[config.mk]
export PLATFORM = ihp-sg13g2
export DESIGN_NAME = page_bl_d1_row_serialize8
export DESIGN_NICKNAME = d
export VERILOG_FILES = /design/src/rtl/page_bl_d1_row_serialize8.sv
export SDC_FILE = /design/constraint.sdc
export NUM_CORES = 1
export LEC_CHECK = 0
export ABC_AREA = 1
export ABC_CLOCK_PERIOD_IN_PS = 1300
export BUFFER_PORTS_ARGS = -buffer_cell sg13g2_buf_1
export CORE_ASPECT_RATIO = 0.9
export CORE_MARGIN = 22
export CORE_UTILIZATION = 42
export DETAILED_ROUTE_END_ITERATION = 6
export GPL_ROUTABILITY_DRIVEN = 1
export GPL_TIMING_DRIVEN = 0
export PLACE_DENSITY = 0.82
export SETUP_SLACK_MARGIN = 0.5
export SLEW_MARGIN = 30
export SYNTH_ARGS = -nofsm -noshare
export SYNTH_HDL_FRONTEND = slang
export SYNTH_SLANG_ARGS = --single-unit
[constraint.sdc]
create_clock -name clock -period 1.3 [get_ports clock]
set_input_delay 0.26 -clock clock [delete_from_list [all_inputs] [get_ports clock]]
set_output_delay 0.26 -clock clock [all_outputs]
set_load 0.1 [all_outputs]
[src/rtl/page_bl_d1_row_serialize8.sv]
// Serializes eight per-column token streams (s..z) into one row-ordered stream and
// collapses the aligned end-of-stream tokens. Optional checks/counters: SER8_EOSCHK_EN.
module page_bl_d1_row_serialize8 #(
    parameter int WIDTH = 9
) (
    input  logic             clock,
    input  logic             reset,
    input  logic [WIDTH-1:0] s_d, t_d, u_d, v_d, w_d, x_d, y_d, z_d,
    input  logic             s_e, t_e, u_e, v_e, w_e, x_e, y_e, z_e,
    input  logic             s_v, t_v, u_v, v_v, w_v, x_v, y_v, z_v,
    output logic             s_b, t_b, u_b, v_b, w_b, x_b, y_b, z_b,
    output logic [WIDTH-1:0] o_d,
    output logic             o_e,
    output logic             o_v,
    input  logic             o_b,
    output logic [15:0]      rows,
    output logic             err
);

    // state    | meaning
    // RUN      | forwarding data tokens, sel walks s..z
    // EOSDRAIN | s delivered EOS; swallowing t..z EOS tokens
    // EOSOUT   | waiting for the output register to take the single EOS token
    // DONE     | stream finished; all inputs stalled until reset
    typedef enum logic [1:0] {RUN, EOSDRAIN, EOSOUT, DONE} state_t;

    state_t           state, state_nxt;
    logic [2:0]       sel, sel_nxt;
    logic [WIDTH-1:0] in_d [8];
    logic [7:0]       in_e, in_v, in_b;
    logic [WIDTH-1:0] cur_d;
    logic             cur_e, cur_v;
    logic             load, acc, fwd, eos_emit;

    assign in_d[0] = s_d; assign in_d[1] = t_d; assign in_d[2] = u_d; assign in_d[3] = v_d;
    assign in_d[4] = w_d; assign in_d[5] = x_d; assign in_d[6] = y_d; assign in_d[7] = z_d;
    assign in_e = {z_e, y_e, x_e, w_e, v_e, u_e, t_e, s_e};
    assign in_v = {z_v, y_v, x_v, w_v, v_v, u_v, t_v, s_v};
    assign {z_b, y_b, x_b, w_b, v_b, u_b, t_b, s_b} = in_b;

    assign cur_d = in_d[sel];
    assign cur_e = in_e[sel];
    assign cur_v = in_v[sel];
    assign load  = !o_v || !o_b;
    assign acc   = cur_v && !in_b[sel];

    always_ff @(posedge clock or negedge reset) begin
        if (!reset) begin
            state <= RUN;
            sel   <= 3'd0;
        end else begin
            state <= state_nxt;
            sel   <= sel_nxt;
        end
    end

    always_comb begin
        state_nxt = state;
        sel_nxt   = sel;
        fwd       = 1'b0;
        eos_emit  = 1'b0;
        case (state)
            RUN: begin
                if (acc) begin
                    if (cur_e && sel == 3'd0) begin
                        state_nxt = EOSDRAIN;
                        sel_nxt   = 3'd1;
                    end else begin
                        fwd     = 1'b1;
                        sel_nxt = sel + 3'd1;
                    end
                end
            end
            EOSDRAIN: begin
                if (acc) begin
                    sel_nxt = sel + 3'd1;
                    if (sel == 3'd7) state_nxt = EOSOUT;
                end
            end
            EOSOUT: begin
                if (load) begin
                    eos_emit  = 1'b1;
                    state_nxt = DONE;
                end
            end
            default: ;
        endcase
    end

    // Back-pressure is held high on every channel while reset is asserted.
    always_comb begin
        in_b = 8'hFF;
        if (reset) begin
            case (state)
                RUN:      in_b[sel] = !load;
                EOSDRAIN: in_b[sel] = 1'b0;
                default:  ;
            endcase
        end
    end

    always_ff @(posedge clock or negedge reset) begin
        if (!reset) begin
            o_d <= '0;
            o_e <= 1'b0;
            o_v <= 1'b0;
        end else if (load) begin
            if (fwd) begin
                o_d <= cur_d;
                o_e <= 1'b0;
                o_v <= 1'b1;
            end else if (eos_emit) begin
                o_d <= '0;
                o_e <= 1'b1;
                o_v <= 1'b1;
            end else begin
                o_v <= 1'b0;
            end
        end
    end

`ifdef SER8_EOSCHK_EN
    logic        row_inc, err_set;
    logic [15:0] rows_q;
    logic        err_q;

    assign row_inc = fwd && sel == 3'd7;
    assign err_set = acc && ((state == RUN && cur_e && sel != 3'd0) ||
                             (state == EOSDRAIN && !cur_e));

    always_ff @(posedge clock or negedge reset) begin
        if (!reset) begin
            rows_q <= 16'd0;
            err_q  <= 1'b0;
        end else begin
            if (row_inc) rows_q <= rows_q + 16'd1;
            if (err_set) err_q  <= 1'b1;
        end
    end

    assign rows = rows_q;
    assign err  = err_q;
`else
    assign rows = 16'd0;
    assign err  = 1'b0;
`endif

endmodule

[ihp-sg13g2_excerpts/config.mk]
# Some lines of ihp-sg13g2/config.mk
# The design's config.mk overrides what is set with ?=.
export DONT_USE_CELLS += \
sg13g2_lgcp_1 \
sg13g2_sighold \
sg13g2_slgcp_1 \
sg13g2_dfrbp_2
export CORE_MARGIN ?= 17.5
export PLACE_DENSITY ?= 0.65
export MIN_ROUTING_LAYER    ?= Metal2
export MAX_ROUTING_LAYER    ?= Metal5
[ihp-sg13g2_excerpts/tech.lef]
# Some lines of ihp-sg13g2/lef/sg13g2_tech.lef
LAYER Metal1
  TYPE ROUTING ;
  DIRECTION HORIZONTAL ;
  PITCH 0.42 ;
  WIDTH 0.16 ;
END Metal1
LAYER Metal2
  TYPE ROUTING ;
  DIRECTION VERTICAL ;
  PITCH 0.48 ;
  WIDTH 0.20 ;
END Metal2
LAYER Metal3
  TYPE ROUTING ;
  DIRECTION HORIZONTAL ;
  PITCH 0.42 ;
  WIDTH 0.20 ;
END Metal3
LAYER Metal4
  TYPE ROUTING ;
  DIRECTION VERTICAL ;
  PITCH 0.48 ;
  WIDTH 0.20 ;
END Metal4
LAYER Metal5
  TYPE ROUTING ;
  DIRECTION HORIZONTAL ;
  PITCH 0.42 ;
  WIDTH 0.20 ;
END Metal5
# Some lines of ihp-sg13g2/lef/sg13g2_stdcell.lef
SITE CoreSite
  CLASS CORE ;
  SIZE 0.48 BY 3.78 ;
END CoreSite
[ihp-sg13g2_excerpts/setRC.tcl]
# Some lines of ihp-sg13g2/setRC.tcl
# Resistance in kohm and capacitance in pF, per um of wire. Final timing uses extracted values instead.
set_layer_rc -layer Metal2 -resistance 2.53519E-03 -capacitance 1.69121E-04
set_layer_rc -layer Metal3 -resistance 1.54329E-03 -capacitance 1.82832E-04
set_layer_rc -layer Metal4 -resistance 6.31424E-04 -capacitance 1.66454E-04
set_layer_rc -layer Metal5 -resistance 6.84051E-04 -capacitance 8.57431E-05
set_wire_rc -signal -resistance 2.07259E-03 -capacitance 1.73072E-04
set_wire_rc -clock -resistance 2.48603E-03 -capacitance 1.44812E-04
[ihp-sg13g2_excerpts/cells.lib]
/* Excerpt of the cell library that the flow read, with its values unchanged. It holds, for a
   selection of cell families, the type with the most instances after synthesis (run 1). Some cells
   of the worst setup path after synthesis (run 1) are included. Some of that path's arcs have their
   delay table, with only the index points near the path's slews and loads. The other tables are
   samples, cut to their first index points. Everything else is left out. */
/* ihp-sg13g2/lib/sg13g2_stdcell_typ_1p20V_25C.lib */
library (sg13g2_stdcell_typ_1p20V_25C) {
  delay_model : table_lookup;
  capacitive_load_unit (1,pf);
  leakage_power_unit : "1pW";
  time_unit : "1ns";
  voltage_unit : "1V";
  input_threshold_pct_fall : 50;
  input_threshold_pct_rise : 50;
  nom_temperature : 25;
  nom_voltage : 1.2;
  output_threshold_pct_fall : 50;
  output_threshold_pct_rise : 50;
  slew_lower_threshold_pct_fall : 20;
  slew_lower_threshold_pct_rise : 20;
  slew_upper_threshold_pct_fall : 80;
  slew_upper_threshold_pct_rise : 80;
  operating_conditions (sg13g2_stdcell_typ_1p20V_25C) {
    process : 1;
    temperature : 25;
    voltage : 1.2;
  }
  power_lut_template (POWER_7x7ds1) {
    variable_1 : input_transition_time;
    variable_2 : total_output_net_capacitance;
  }
  lu_table_template (TIMING_DELAY_7x7ds1) {
    variable_1 : input_net_transition;
    variable_2 : total_output_net_capacitance;
  }
  power_lut_template (passive_POWER_7x1ds1) {
    variable_1 : input_transition_time;
  }
  cell (sg13g2_a22oi_1) {
    area : 10.8486;
    cell_leakage_power : 138.865;
    pin (Y) {
      direction : "output";
      function : "!((A1*A2)+(B1*B2))";
      internal_power () {
        related_pin : "B2";
        rise_power (POWER_7x7ds1) {
          index_1 ("0.0186, 0.0966, 0.174");
          index_2 ("0.001, 0.0234");
          values ( \
            "0.00281697, 0.00308297", \
            "0.0025287, 0.00283682", \
            "0.00258575, 0.00281569" \
          );
        }
      }
    }
    pin (A1) {
      direction : "input";
      capacitance : 0.00310361;
    }
    pin (A2) {
      direction : "input";
      capacitance : 0.00309569;
    }
    pin (B1) {
      direction : "input";
      capacitance : 0.00303787;
    }
    pin (B2) {
      direction : "input";
      capacitance : 0.00301539;
    }
  }
  cell (sg13g2_buf_1) {
    area : 7.2576;
    cell_leakage_power : 110.317;
    pin (X) {
      direction : "output";
      function : "A";
    }
    pin (A) {
      direction : "input";
      capacitance : 0.00226339;
    }
  }
  cell (sg13g2_dfrbpq_1) {
    area : 48.9888;
    cell_leakage_power : 510.516;
    pin (Q) {
      direction : "output";
      function : "IQ";
      timing () {
        related_pin : "CLK";
        timing_sense : non_unate;
        timing_type : rising_edge;
        cell_fall (TIMING_DELAY_7x7ds1) {
          index_1 ("0.0186, 0.0966, 0.174");
          index_2 ("0.0648, 0.108, 0.18");
          values ( \
            "0.300859, 0.396453, 0.555453", \
            "0.338701, 0.434144, 0.593605", \
            "0.363899, 0.459339, 0.618299" \
          );
        }
      }
    }
    pin (CLK) {
      direction : "input";
      capacitance : 0.00276968;
      internal_power () {
        rise_power (passive_POWER_7x1ds1) {
          index_1 ("0.0186, 0.0966");
          values ( \
            "0.0110468, 0.0106605" \
          );
        }
      }
    }
    pin (D) {
      direction : "input";
      capacitance : 0.00141962;
    }
    pin (RESET_B) {
      direction : "input";
      capacitance : 0.00508666;
    }
    ff (IQ,IQN) {
      clear : "RESET_B'";
      clocked_on : "CLK";
      next_state : "D";
    }
  }
  cell (sg13g2_inv_1) {
    area : 5.4432;
    cell_leakage_power : 63.0032;
    pin (Y) {
      direction : "output";
      function : "!(A)";
      timing () {
        related_pin : "A";
        timing_sense : negative_unate;
        timing_type : combinational;
        cell_rise (TIMING_DELAY_7x7ds1) {
          index_1 ("0.0186, 0.0966, 0.174");
          index_2 ("0.001, 0.0234, 0.039");
          values ( \
            "0.0205647, 0.0848969, 0.128137", \
            "0.0398334, 0.127379, 0.172342", \
            "0.0494593, 0.16103, 0.211237" \
          );
        }
        cell_fall (TIMING_DELAY_7x7ds1) {
          index_1 ("0.0186, 0.0966, 0.174");
          index_2 ("0.001, 0.0234, 0.039");
          values ( \
            "0.0198838, 0.0721482, 0.106608", \
            "0.0396842, 0.11785, 0.155482", \
            "0.0504068, 0.151895, 0.196172" \
          );
        }
      }
    }
    pin (A) {
      direction : "input";
      capacitance : 0.00286745;
    }
  }
  cell (sg13g2_nand2_1) {
    area : 7.2576;
    cell_leakage_power : 81.2456;
    pin (Y) {
      direction : "output";
      function : "!(A*B)";
      timing () {
        related_pin : "A";
        timing_sense : negative_unate;
        timing_type : combinational;
        cell_fall (TIMING_DELAY_7x7ds1) {
          index_1 ("0.0186, 0.0966, 0.174");
          index_2 ("0.001, 0.0234");
          values ( \
            "0.0301493, 0.124142", \
            "0.0529312, 0.165599", \
            "0.0657727, 0.201198" \
          );
        }
      }
    }
    pin (A) {
      direction : "input";
      capacitance : 0.00288593;
    }
    pin (B) {
      direction : "input";
      capacitance : 0.00297812;
    }
  }
  cell (sg13g2_nand3_1) {
    area : 9.072;
    pin (Y) {
      direction : "output";
      function : "!(A*B*C)";
      timing () {
        related_pin : "A";
        timing_sense : negative_unate;
        timing_type : combinational;
        cell_fall (TIMING_DELAY_7x7ds1) {
          index_1 ("0.0966, 0.174");
          index_2 ("0.0648, 0.108");
          values ( \
            "0.464647, 0.722055", \
            "0.502035, 0.759518" \
          );
        }
      }
    }
    pin (A) {
      direction : "input";
      capacitance : 0.00287977;
    }
    pin (B) {
      direction : "input";
      capacitance : 0.00300949;
    }
    pin (C) {
      direction : "input";
      capacitance : 0.00297917;
    }
  }
}
Use of the excerpt's cells after synthesis (run 1)
{"lib_cell": "nand2_1", "n": 42, "area_um2": 304.8}
{"lib_cell": "a22oi_1", "n": 29, "area_um2": 314.6}
{"lib_cell": "nand3_1", "n": 24, "area_um2": 217.7}
{"lib_cell": "buf_1", "n": 18, "area_um2": 130.6}
{"lib_cell": "dfrbpq_1", "n": 16, "area_um2": 783.8}
{"lib_cell": "inv_1", "n": 13, "area_um2": 70.8}
{"lib_cell": "other types (19)", "n": 62, "area_um2": 727.6}
{"lib_cell": "all cells", "n": 204, "area_um2": 2550.0}

Slew, load and delay along the worst setup path after synthesis (run 1)
No wires, ideal clock.
{"block": "synth_launch", "kind": "reg-to-output", "launch_clk_at_ns": 0.0000}
{"lib_cell": "dfrbpq_1", "arc": "CLK to Q", "edge_in_out": "rise to fall", "in_slew_ns": 0.0000, "load_cap_pF": 0.1028, "cell_delay_ns": 0.3760}
{"lib_cell": "nand2_1", "arc": "A to Y", "edge_in_out": "fall to rise", "in_slew_ns": 0.3158, "load_cap_pF": 0.0060, "cell_delay_ns": 0.0988}
{"lib_cell": "inv_1", "arc": "A to Y", "edge_in_out": "rise to fall", "in_slew_ns": 0.0852, "load_cap_pF": 0.0057, "cell_delay_ns": 0.0523}
{"lib_cell": "nand2_1", "arc": "A to Y", "edge_in_out": "fall to rise", "in_slew_ns": 0.0363, "load_cap_pF": 0.0029, "cell_delay_ns": 0.0334}
{"lib_cell": "nand2_1", "arc": "A to Y", "edge_in_out": "rise to fall", "in_slew_ns": 0.0280, "load_cap_pF": 0.0028, "cell_delay_ns": 0.0407}
{"lib_cell": "inv_1", "arc": "A to Y", "edge_in_out": "fall to rise", "in_slew_ns": 0.0315, "load_cap_pF": 0.0324, "cell_delay_ns": 0.1171}
{"lib_cell": "nand3_1", "arc": "A to Y", "edge_in_out": "rise to fall", "in_slew_ns": 0.1382, "load_cap_pF": 0.1000, "cell_delay_ns": 0.6945}
{"block": "synth_path_end", "arrival_ns": 1.4128, "required_ns": 1.0400, "slack_ns": -0.3728}

==> qor.txt, run 1 <==
Design Area, Final - 5110 um2
Synth area leader - dfrbpq_1
Nature of the critical path endpoint - flip-flop
P_int - 1.01 mW
Final-report max-slew violation count - 0
Sequential share of power - 47.5%
Total CTS buffers - 5
H-tree depth - 2
FF-to-FF path depth - 13
Fin. Hold Viols - 0
IO buf count - 102
LEAKAGE - 113 nW
Core Rows - 19
Core Area - 5860 um2
F_max - 701 MHz
Vias - 2494
Worst Hold Class - primary input to flip-flop
Final wirelength - 13500 um
DP HPWL - 7780 um
Share of layout cells above drive strength 1 - 27.3%
Hold bufs inserted after CTS - 0
Crit-path max cell delay - 0.19 ns
Worst R2R Setup Slack - -0.13 ns
Mapped Cells - 204
Synth Cell Area - 2550 um2
CP Capture Point - sel[2]
Largest net degree at the start of global routing - 9
Top post-synthesis cells by area - dfrbpq_1 31%, a22oi_1 12%, nand2_1 12%, mux2_1 8.5%, nand3_1 8.5%
Final Util - 87.2%
Area of the multi-input gates - 1480 um2
Worst-path cell chain - buf_8, buf_16, nor2_2, buf_1, nand2_1, nor2b_1, nor2_2, nand3_1, buf_1, buf_2, nand2_2, o21ai_1, nand2_1
Max-fanout violation count - 0
Worst path slowest cell - dfrbpq_2
Layout Nets - 504
Initial antenna violation count - 0
Clk pwr share - 21.5%
Initial DRC count - 271
Setup CP Type - flip-flop to flip-flop
Max Fanout on Critical Path - 4
Yosys Warn Count - 1
Post-DR vias/cell - 6.02
Die Area - 14900 um2
Failing checks - setup timing
Critical Path RT - 1.36 ns
CTS Buffer Depth - 2
PD cells - 276 nW/um2
Die height - 118 um
Logic gate share of total power - 31.0%
Reg-to-Reg Start - sel[2]
Post-route worst setup slack - -0.127 ns
Syn_area_per_cell - 12.5 um2
Critical Path Start Type - flip-flop
Top Metal Used - Metal5
Sequential cell area - 806 um2
Clock sinks - 16
Clock Pin Slew Worst Setup and Hold Paths - 0.05 ns
CTS tree - done
DRC - 0
CTS root buf - buf_4
First-pass GRT wire length - 17300 um
Grt ovf - 0
Final setup violation count - 22
Reg2reg end - sel[2]
Placed cell area - 3570 um2
First drt pass iteration count - 4
GRT Resource Usage Total - 10.9%
Maxcap violations - 0
Routed wl Metal4 - 2330 um
Initial Util - 43.5%
Top-Level Pins - 127
Peak supply drop - 5550 uV
Seq/Total Area, Yosys - 30.7%
Yosys top cell area share - 30.7%
DR WL Metal3 - 4980 um
#FFs+latches synth - 16
Later-pin clock latency in the skew report - 0.19 ns
Fin crit period - 1.43 ns
Crit path arrival time - 1.49 ns
Die Span X - 126 um
Max-slew headroom - 91.7%
Status - finished, violations left
Tapcell count - 0
Global placer's final weighted congestion - 0.610
Switching part of the total power - 28.2%
Final Cycle Share - 110%
Worst Tran Pin Value - 0.207 ns
Hold WS - 0.286 ns
Fillers - 184
Switch Pwr - 397 uW
Worst clock skew - 0.00939 ns
CP startpoint - sel[2]
RSZ-0062 raised after global routing - true
Ant. Diodes - 0
Vias in the first global route - 2247
ANT nets after route - 0
DRT Metal2 WL - 6180 um
WL/cell - 32.7 um
Post-synthesis cell type count - 25
Area grow syn2layout - 100%
Yosys cell counts:
cell / instances
mux2_1: 12
inv_4: 1
nand2_1: 42
nor2_2: 5
nor2_1: 9
nand2b_1: 1
buf_2: 5
nor2b_1: 4
xor2_1: 1
nor3_1: 3
tielo: 1
a221oi_1: 1
buf_8: 3
buf_1: 18
a22oi_1: 29
inv_1: 13
o21ai_1: 2
xnor2_1: 1
inv_2: 2
buf_4: 1
and2_1: 4
nand3_1: 24
a21oi_1: 5
nand2_2: 1
dfrbpq_1: 16
critical path, delay by kind of cell, from the launching register on:
| family | cells | cell delay (ns) |
|---|---|---|
| buf+inv | 5 | 0.41 |
| simple gates | 7 | 0.54 |
| flops | 1 | 0.19 |
| compound gates | 1 | 0.15 |
power by group through the flow:
stage / clock [mW] / sequential [mW] / combinational, mW
after global routing: 0.322 / 0.669 / 0.455
after global placement: 0 / 0.671 / 0.303
final: 0.303 / 0.670 / 0.436
after detailed placement: 0 / 0.672 / 0.313
after floorplan: 0 / 0.684 / 0.206
after CTS: 0.291 / 0.667 / 0.394
logic make-up (layout without fill, tap and decap cells):
group / count (synthesis) / in the layout / share of synthesized area, %
simple gates: 93 / 93 / 29.9
buf+inv: 43 / 237 / 14.0
compound gates: 37 / 37 / 15.4
flops: 16 / 16 / 30.7
mux: 12 / 12 / 8.54
xor+xnor: 2 / 2 / 1.14
other cells: 1 / 17 / 0.285
repair_timing:
| item | CTS | global route |
|---|---|---|
| setup buffers | 59 | 9 |
| endpoints found under the setup margin | 42 | 32 |
| pin swaps | 22 | 20 |
| resized for setup | 138 | 27 |
sequential cells by signal, summed over array words and instances, names as in the netlist:
signal and flops:
o_d 9, o_e 1, o_v 1, sel 3, state 2
per-stage QoR:
stage               TNS (ns)  worst slack [ns]  power (mW)  instances
finish                 -1.46            -0.127        1.41        414
detailed placement    -11.25            -0.682       0.984        338
CTS                  -0.0229           -0.0132        1.35        405
floorplan             -0.762            -0.152       0.890        220
global route           -2.61            -0.171        1.45        414
global placement       -3.91            -0.320       0.973        322
per-layer routing:
layer / GRT usage [%] / vias to the layer above
Metal5: 0 / -
Metal4: 1.74 / 6
Metal3: 14.6 / 264
Metal2: 29.2 / 1128
Metal1: - / 1096
how the worst min path moves through the flow:
stage	slack, ns	from	endpoint	depth (start not counted)
2_1_floorplan	0.28	state[1]	state[1]	2
3_3_place_gp	0.28	o_d[2]	o_d[2]	2
3_5_place_dp	0.28	o_d[0]	o_d[0]	2
4_1_cts	0.29	o_b	o_v	3
5_1_grt	0.29	o_b	o_v	3
6_report	0.29	o_b	o_v	3
layout by cell type, fill, tap and decap left out, types with 3 or more instances in the layout:
master | netlist | layout
a21oi_2 | 0 | 3
a22oi_1 | 29 | 29
and2_1 | 4 | 4
buf_1 | 18 | 154
buf_16 | 0 | 6
buf_2 | 5 | 13
buf_4 | 1 | 7
buf_8 | 3 | 41
dfrbpq_1 | 16 | 4
dfrbpq_2 | 0 | 12
inv_1 | 13 | 9
inv_2 | 2 | 4
mux2_1 | 12 | 12
nand2_1 | 42 | 29
nand2_2 | 1 | 14
nand3_1 | 24 | 24
nor2_1 | 9 | 5
nor2_2 | 5 | 9
nor2b_1 | 4 | 3
nor3_1 | 3 | 3
tielo | 1 | 17
final cells by class:
class / count / area share, %
Timing Repair Buffer: 186 / 42.5
Multi-Input combinational cell: 144 / 29.1
Clock buffer: 8 / 1.85
Tie cell: 17 / 2.42
Inverter: 16 / 2.31
Buffer: 27 / 6.15
Sequential cell: 16 / 15.8
No activity file was read; power rests on OpenSTA's default activity.
==> run 2: changes to the inputs <==
Settings changed: CORE_UTILIZATION 42 to 25, PLACE_DENSITY 0.82 to unset.
==> run 2 against run 1 <==
The flow still finishes with violations (setup timing). Setup slack improved by 0.11 ns. Largest power group unchanged. Final area fell by 1.6%. Worst hold slack got worse by 0.048 ns. Highest routed layer is now Metal4. Cell count fell by 2.9%. Wire length fell by 16%. Combinational power fell by 1%.
==> qor.txt, run 2 (synthesized netlist as in run 1, its figures left out) <==
ANT nets after route - 0 (unchanged)
Max-slew headroom - 91.1% (-0.67 points)
Fin crit period - 1.32 ns (-0.107 ns)
CTS root buf - buf_4
Ant. Diodes - 0 (unchanged)
Die Span X - 150 um (+19%)
Critical Path RT - 1.36 ns (about the same)
Post-DR vias/cell - 5.11 (-15%)
Most frequent cells in the layout - 146 x buf_1, 36 x buf_8, 29 x a22oi_1
Top-Level Pins - 127 (unchanged)
Worst Tran Pin Value - 0.224 ns (+0.0168 ns)
Tapcell count - 0 (unchanged)
Total CTS buffers - 5 (unchanged)
Design Area, Final - 5020 um2 (-1.6%)
Vias - 2055 (-18%)
Biggest regs - o_d (9), sel (3), state (2)
Initial Util - 25.4% (-18 points)
Status - finished, violations left
Share of layout cells above drive strength 1 - 28.6% (+1.3 points)
Area of the multi-input gates - 1520 um2 (+2.6%)
First drt pass iteration count - 4 (unchanged)
DP HPWL - 8560 um (+10%)
PD cells - 276 nW/um2 (about the same)
Max Fanout on Critical Path - 4 (unchanged)
Max-fanout violation count - 0 (unchanged)
DRT Metal2 WL - 5870 um (-5.0%)
Peak supply drop - 4500 uV (-19%)
Final-report max-slew violation count - 0 (unchanged)
RSZ-0062 raised after global routing - true
Core Area - 10000 um2 (+71%)
Worst clock skew - 0.00229 ns (-0.00710 ns)
CTS Buffer Depth - 2 (unchanged)
Worst Hold Class - primary input to async pin
Later-pin clock latency in the skew report - 0.18 ns (about the same)
Routed wl Metal4 - 790 um (-66%)
Crit path arrival time - 1.38 ns (-0.11 ns)
Reg with most FFs - o_d
Grt ovf - 0 (unchanged)
Initial DRC count - 107 (-61%)
Global placer's final weighted congestion - 0.574 (-6.0%)
Final wirelength - 11400 um (-16%)
Sequential cell area - 798 um2 (-0.90%)
Final setup violation count - 2 (-91%)
Layout Nets - 492 (-2.4%)
Die Area - 21000 um2 (+41%)
Vias in the first global route - 2167 (-3.6%)
H-tree depth - 2 (unchanged)
Post-route worst setup slack - -0.0196 ns (+0.107 ns)
First-pass GRT wire length - 16000 um (-7.3%)
Total Power - 1.39 mW (-1.6%)
IO buf count - 102 (unchanged)
Initial antenna violation count - 0 (unchanged)
Fillers - 592 (+220%)
Commonest non-fill, non-tap cell in the layout - buf_1
GRT Resource Usage Total - 7.20% (-3.7 points)
LEAKAGE - 361 nW (+220%)
Setup CP Type - flip-flop to flip-flop
Critical Path Start Type - flip-flop
Setup TNS - -0.0319 ns (+1.43 ns)
Failing checks - setup timing
Clock sinks - 16 (unchanged)
Core Rows - 25 (+6)
Area grow syn2layout - 96.9%
CTS tree - done
F_max - 758 MHz (+8.1%)
Final Cycle Share - 102% (-8.3 points)
Placed cell area - 3570 um2 (unchanged)
Largest net degree at the start of global routing - 9 (unchanged)
Maxcap violations - 0 (unchanged)
Largest register FFs - 9 (unchanged)
WL/cell - 28.3 um (-13%)
Clock Pin Slew Worst Setup and Hold Paths - 0.04 ns (about the same)
Fin. Hold Viols - 0 (unchanged)
DRC - 0 (unchanged)
Die height - 140 um (+19%)
Nature of the critical path endpoint - flip-flop
DR WL Metal3 - 4720 um (-5.3%)
## run 2: worst max-delay path: stages (launching register included)
cell      delay [ns]
dfrbpq_2        0.23
buf_2           0.10
nand2_2         0.07
buf_4           0.10
nor3_1          0.08
nor2_1          0.06
nand3_1         0.07
buf_1           0.09
buf_2           0.08
nand2_2         0.09
inv_2           0.07
nand2b_1        0.09
a21oi_2         0.07
## run 2: final timing paths
kind	start	endpoint	slack, ns	cells past startpoint
worst max-delay path	sel[0]	state[0]	-0.02	12
worst min-delay path	reset	o_d[8]	0.24	1
worst max register to register	sel[0]	state[0]	-0.02	12
worst min register to register	o_d[8]	o_d[8]	0.30	2
max in group asynchronous	reset	state[1]	0.71	3
min in group clock	o_b	o_v	0.28	3
## run 2: per-layer routing
layer	vias to the layer above	track usage, %	part of all wire, %
Metal1	1083	-	-
Metal2	892	17.3	52
Metal3	80	11.0	41
Metal4	0	1.41	6.9
Metal5	-	0	0
## run 2: power by group
part | internal (mW) | switching, mW
Clock | 0.167 | 0.121
Combinational | 0.187 | 0.243
Sequential | 0.663 | 0.00509
## run 2: area by class of cell
type,instances,share of cell area (%)
timing repair buffer,174,40.5
multi-input combinational,144,30.3
sequential,16,15.9
buffer,27,6.65
tie,17,2.46
inverter,16,2.35
clock buffer,8,1.88
## run 2: per-stage QoR
stage	cells	hold WS (ns)	setup slack, ns	utilization (%)
after floorplan	220	0.276	-0.152	-
after global placement	322	0.279	-0.344	34.4
after detailed placement	338	0.283	-0.790	35.6
after CTS	394	0.233	-0.00633	48.7
after global routing	402	0.226	-0.0868	50.1
final	402	0.238	-0.0196	50.1
## run 2: timing repair
item / CTS / global route
pin swaps: 24 / 16
endpoints found under the hold margin: 0 / 0
hold buffers: 0 / 0
endpoints found under the setup margin: 42 / 30
gates resized for setup: 145 / 18
setup buffers: 48 / 8
==> run 3: changes to the inputs <==
Settings changed: SKIP_CTS_REPAIR_TIMING set to 1.
==> run 3 against run 2 <==
The run still ends with setup timing unresolved. Sequential share of layout area increased by 1.3 points. Worst hold slack about the same. Clock skew increased by 0.0012 ns. Highest routed layer unchanged. Global-route usage decreased by 0.94 points. Die area unchanged. Critical endpoint is now x_b. Critical path type is now flip-flop to output port. Count of clock-buffer cells in the layout unchanged. First-iteration DRC count increased by 21%.
==> qor.txt, run 3 (synthesized netlist as in run 1, its figures left out) <==
CP Depth - 8 (-4)
Sequential cell area - 797 um2 (-0.23%)
Crit-path most repeated cell - buf_8
Vias in the first global route - 1889 (-13%)
Critical Path Start Type - flip-flop
CP top delay family - buffers and inverters
Fin crit period - 1.38 ns (+0.0557 ns)
Crit path buf inv count - 6 (+1)
Max-fanout violation count - 0 (unchanged)
Worst path slowest cell - dfrbpq_1
Worst R2R Setup Slack - -0.03 ns (about the same)
Post-route worst setup slack - -0.0753 ns (-0.0557 ns)
Critical Path RT - 1.04 ns (-0.32 ns)
WL/cell - 27.5 um (-2.8%)
Maxcap violations - 0 (unchanged)
Hold WS - 0.238 ns (+0.0000160 ns)
Final Util - 46.4% (-3.8 points)
Fillers - 633 (+6.9%)
Total CTS buffers - 5 (unchanged)
Commonest non-fill, non-tap cell in the layout - buf_1
Status - finished, violations left
PD cells - 291 nW/um2 (+5.5%)
CTS Buffer Depth - 2 (unchanged)
Initial DRC count - 129 (+21%)
Die Area - 21000 um2 (unchanged)
Final setup violation count - 11 (+9)
Reg-to-Reg Start - sel[2]
First drt pass iteration count - 4 (unchanged)
Area of the multi-input gates - 1450 um2 (-4.6%)
Global placer's final weighted congestion - 0.574 (unchanged)
Area grow syn2layout - 82.1%
Post-DR vias/cell - 5.05 (-1.2%)
Final wirelength - 10500 um (-7.9%)
ANT nets after route - 0 (unchanged)
CP startpoint - sel[2]
Initial Util - 25.4% (unchanged)
Top-Level Pins - 127 (unchanged)
Final-report max-slew violation count - 0 (unchanged)
Biggest regs - o_d (9), sel (3), state (2)
Ant. Diodes - 0 (unchanged)
LEAKAGE - 374 nW (+3.6%)
F_max - 727 MHz (-4.1%)
DP HPWL - 8560 um (unchanged)
CTS tree - done
Largest net degree at the start of global routing - 9 (unchanged)
Max-slew headroom - 93.0% (+1.9 points)
Grt ovf - 0 (unchanged)
Most frequent cells in the layout - 139 x buf_1, 35 x nand2_1, 32 x buf_8
Die Span X - 150 um (unchanged)
Core Rows - 25 (unchanged)
CTS root buf - buf_4
Setup CP Type - flip-flop to output port
Final Cycle Share - 106% (+4.3 points)
Initial antenna violation count - 0 (unchanged)
Clock sinks - 16 (unchanged)
Worst Tran Pin Value - 0.176 ns (-0.0480 ns)
Reg with most FFs - o_d
Largest register FFs - 9 (unchanged)
Max Fanout on Critical Path - 5 (+1)
RSZ-0062 raised after global routing - true
Fin. Hold Viols - 0 (unchanged)
CP Capture Point - x_b
Clock Pin Slew Worst Setup and Hold Paths - 0.04 ns (about the same)
GRT Resource Usage Total - 6.27% (-0.94 points)
First-pass GRT wire length - 13900 um (-13%)
Die height - 140 um (unchanged)
Worst Hold Class - primary input to async pin
Core Area - 10000 um2 (unchanged)
Crit path arrival time - 1.12 ns (-0.26 ns)
Tapcell count - 0 (unchanged)
Share of layout cells above drive strength 1 - 21.3% (-7.3 points)
Reg2reg end - o_d[5]
Later-pin clock latency in the skew report - 0.19 ns (about the same)
Worst-path cell chain - buf_8, buf_16, inv_8, nor2_2, buf_8, buf_16, nand3_1, buf_8
Worst clock skew - 0.00354 ns (+0.00125 ns)
Crit-path max cell delay - 0.19 ns (-0.04 ns)
Vias - 1925 (-6.3%)
IO buf count - 102 (unchanged)
FF-to-FF path depth - 11 (-1)
H-tree depth - 2 (unchanged)
DRC - 0 (unchanged)
Peak supply drop - 4460 uV (-1.0%)
Layout Nets - 471 (-4.3%)
Nature of the critical path endpoint - output port
Failing checks - setup timing
[run 3: changes by cell type in the layout (fill, tap and decap cells not counted), moves of 2 or more]
cell,change
nand2_1,+15
nand2_2,-15
buf_2,-9
buf_1,-7
buf_8,-4
a21oi_1,+3
a21oi_2,-3
buf_16,-2
[run 3: worst min-delay path by stage]
stage	endpoint	depth (start not counted)
2_1_floorplan	state[1]	2
3_5_place_dp	o_d[5]	2
5_1_grt	o_d[8]	1
3_3_place_gp	o_d[6]	2
6_report	o_d[8]	1
4_1_cts	o_v	3
[run 3: power breakdown]
part	switching, mW	total, mW	internal (mW)
registers	0.00481	0.669	0.664
clock network	0.123	0.290	0.167
logic	0.228	0.394	0.166
[run 3: layer usage]
layer,wire length (um),vias to the layer above,track usage (%)
Metal1,-,1036,-
Metal2,5570,837,15.4
Metal3,4590,52,10.2
Metal4,319,0,0
Metal5,0,-,0
[run 3: cell type report]
type	count	area share [%]
Timing Repair Buffer	153	37.8
Buffer	27	6.68
Inverter	16	2.50
Multi-Input combinational cell	144	31.2
Tie cell	17	2.66
Clock buffer	8	2.03
Sequential cell	16	17.1
[run 3: worst register-to-register path, delay by kind of cell (launching register included)]
family,cells,stage delay (ns)
DFF,1,0.19
and+or+nand+nor,6,0.57
buffers and inverters,5,0.47
[run 3: per-stage QoR]
step	setup TNS (ns)	area [um2]	cells	setup WS, ns	power (mW)
global route	-1.62	4650	381	-0.142	1.40
floorplan	-0.762	2710	220	-0.152	0.890
finish	-0.265	4650	381	-0.0753	1.35
detailed placement	-13.31	3570	338	-0.790	0.993
CTS	-11.46	3660	346	-0.798	1.28
global placement	-4.79	3450	322	-0.344	0.980
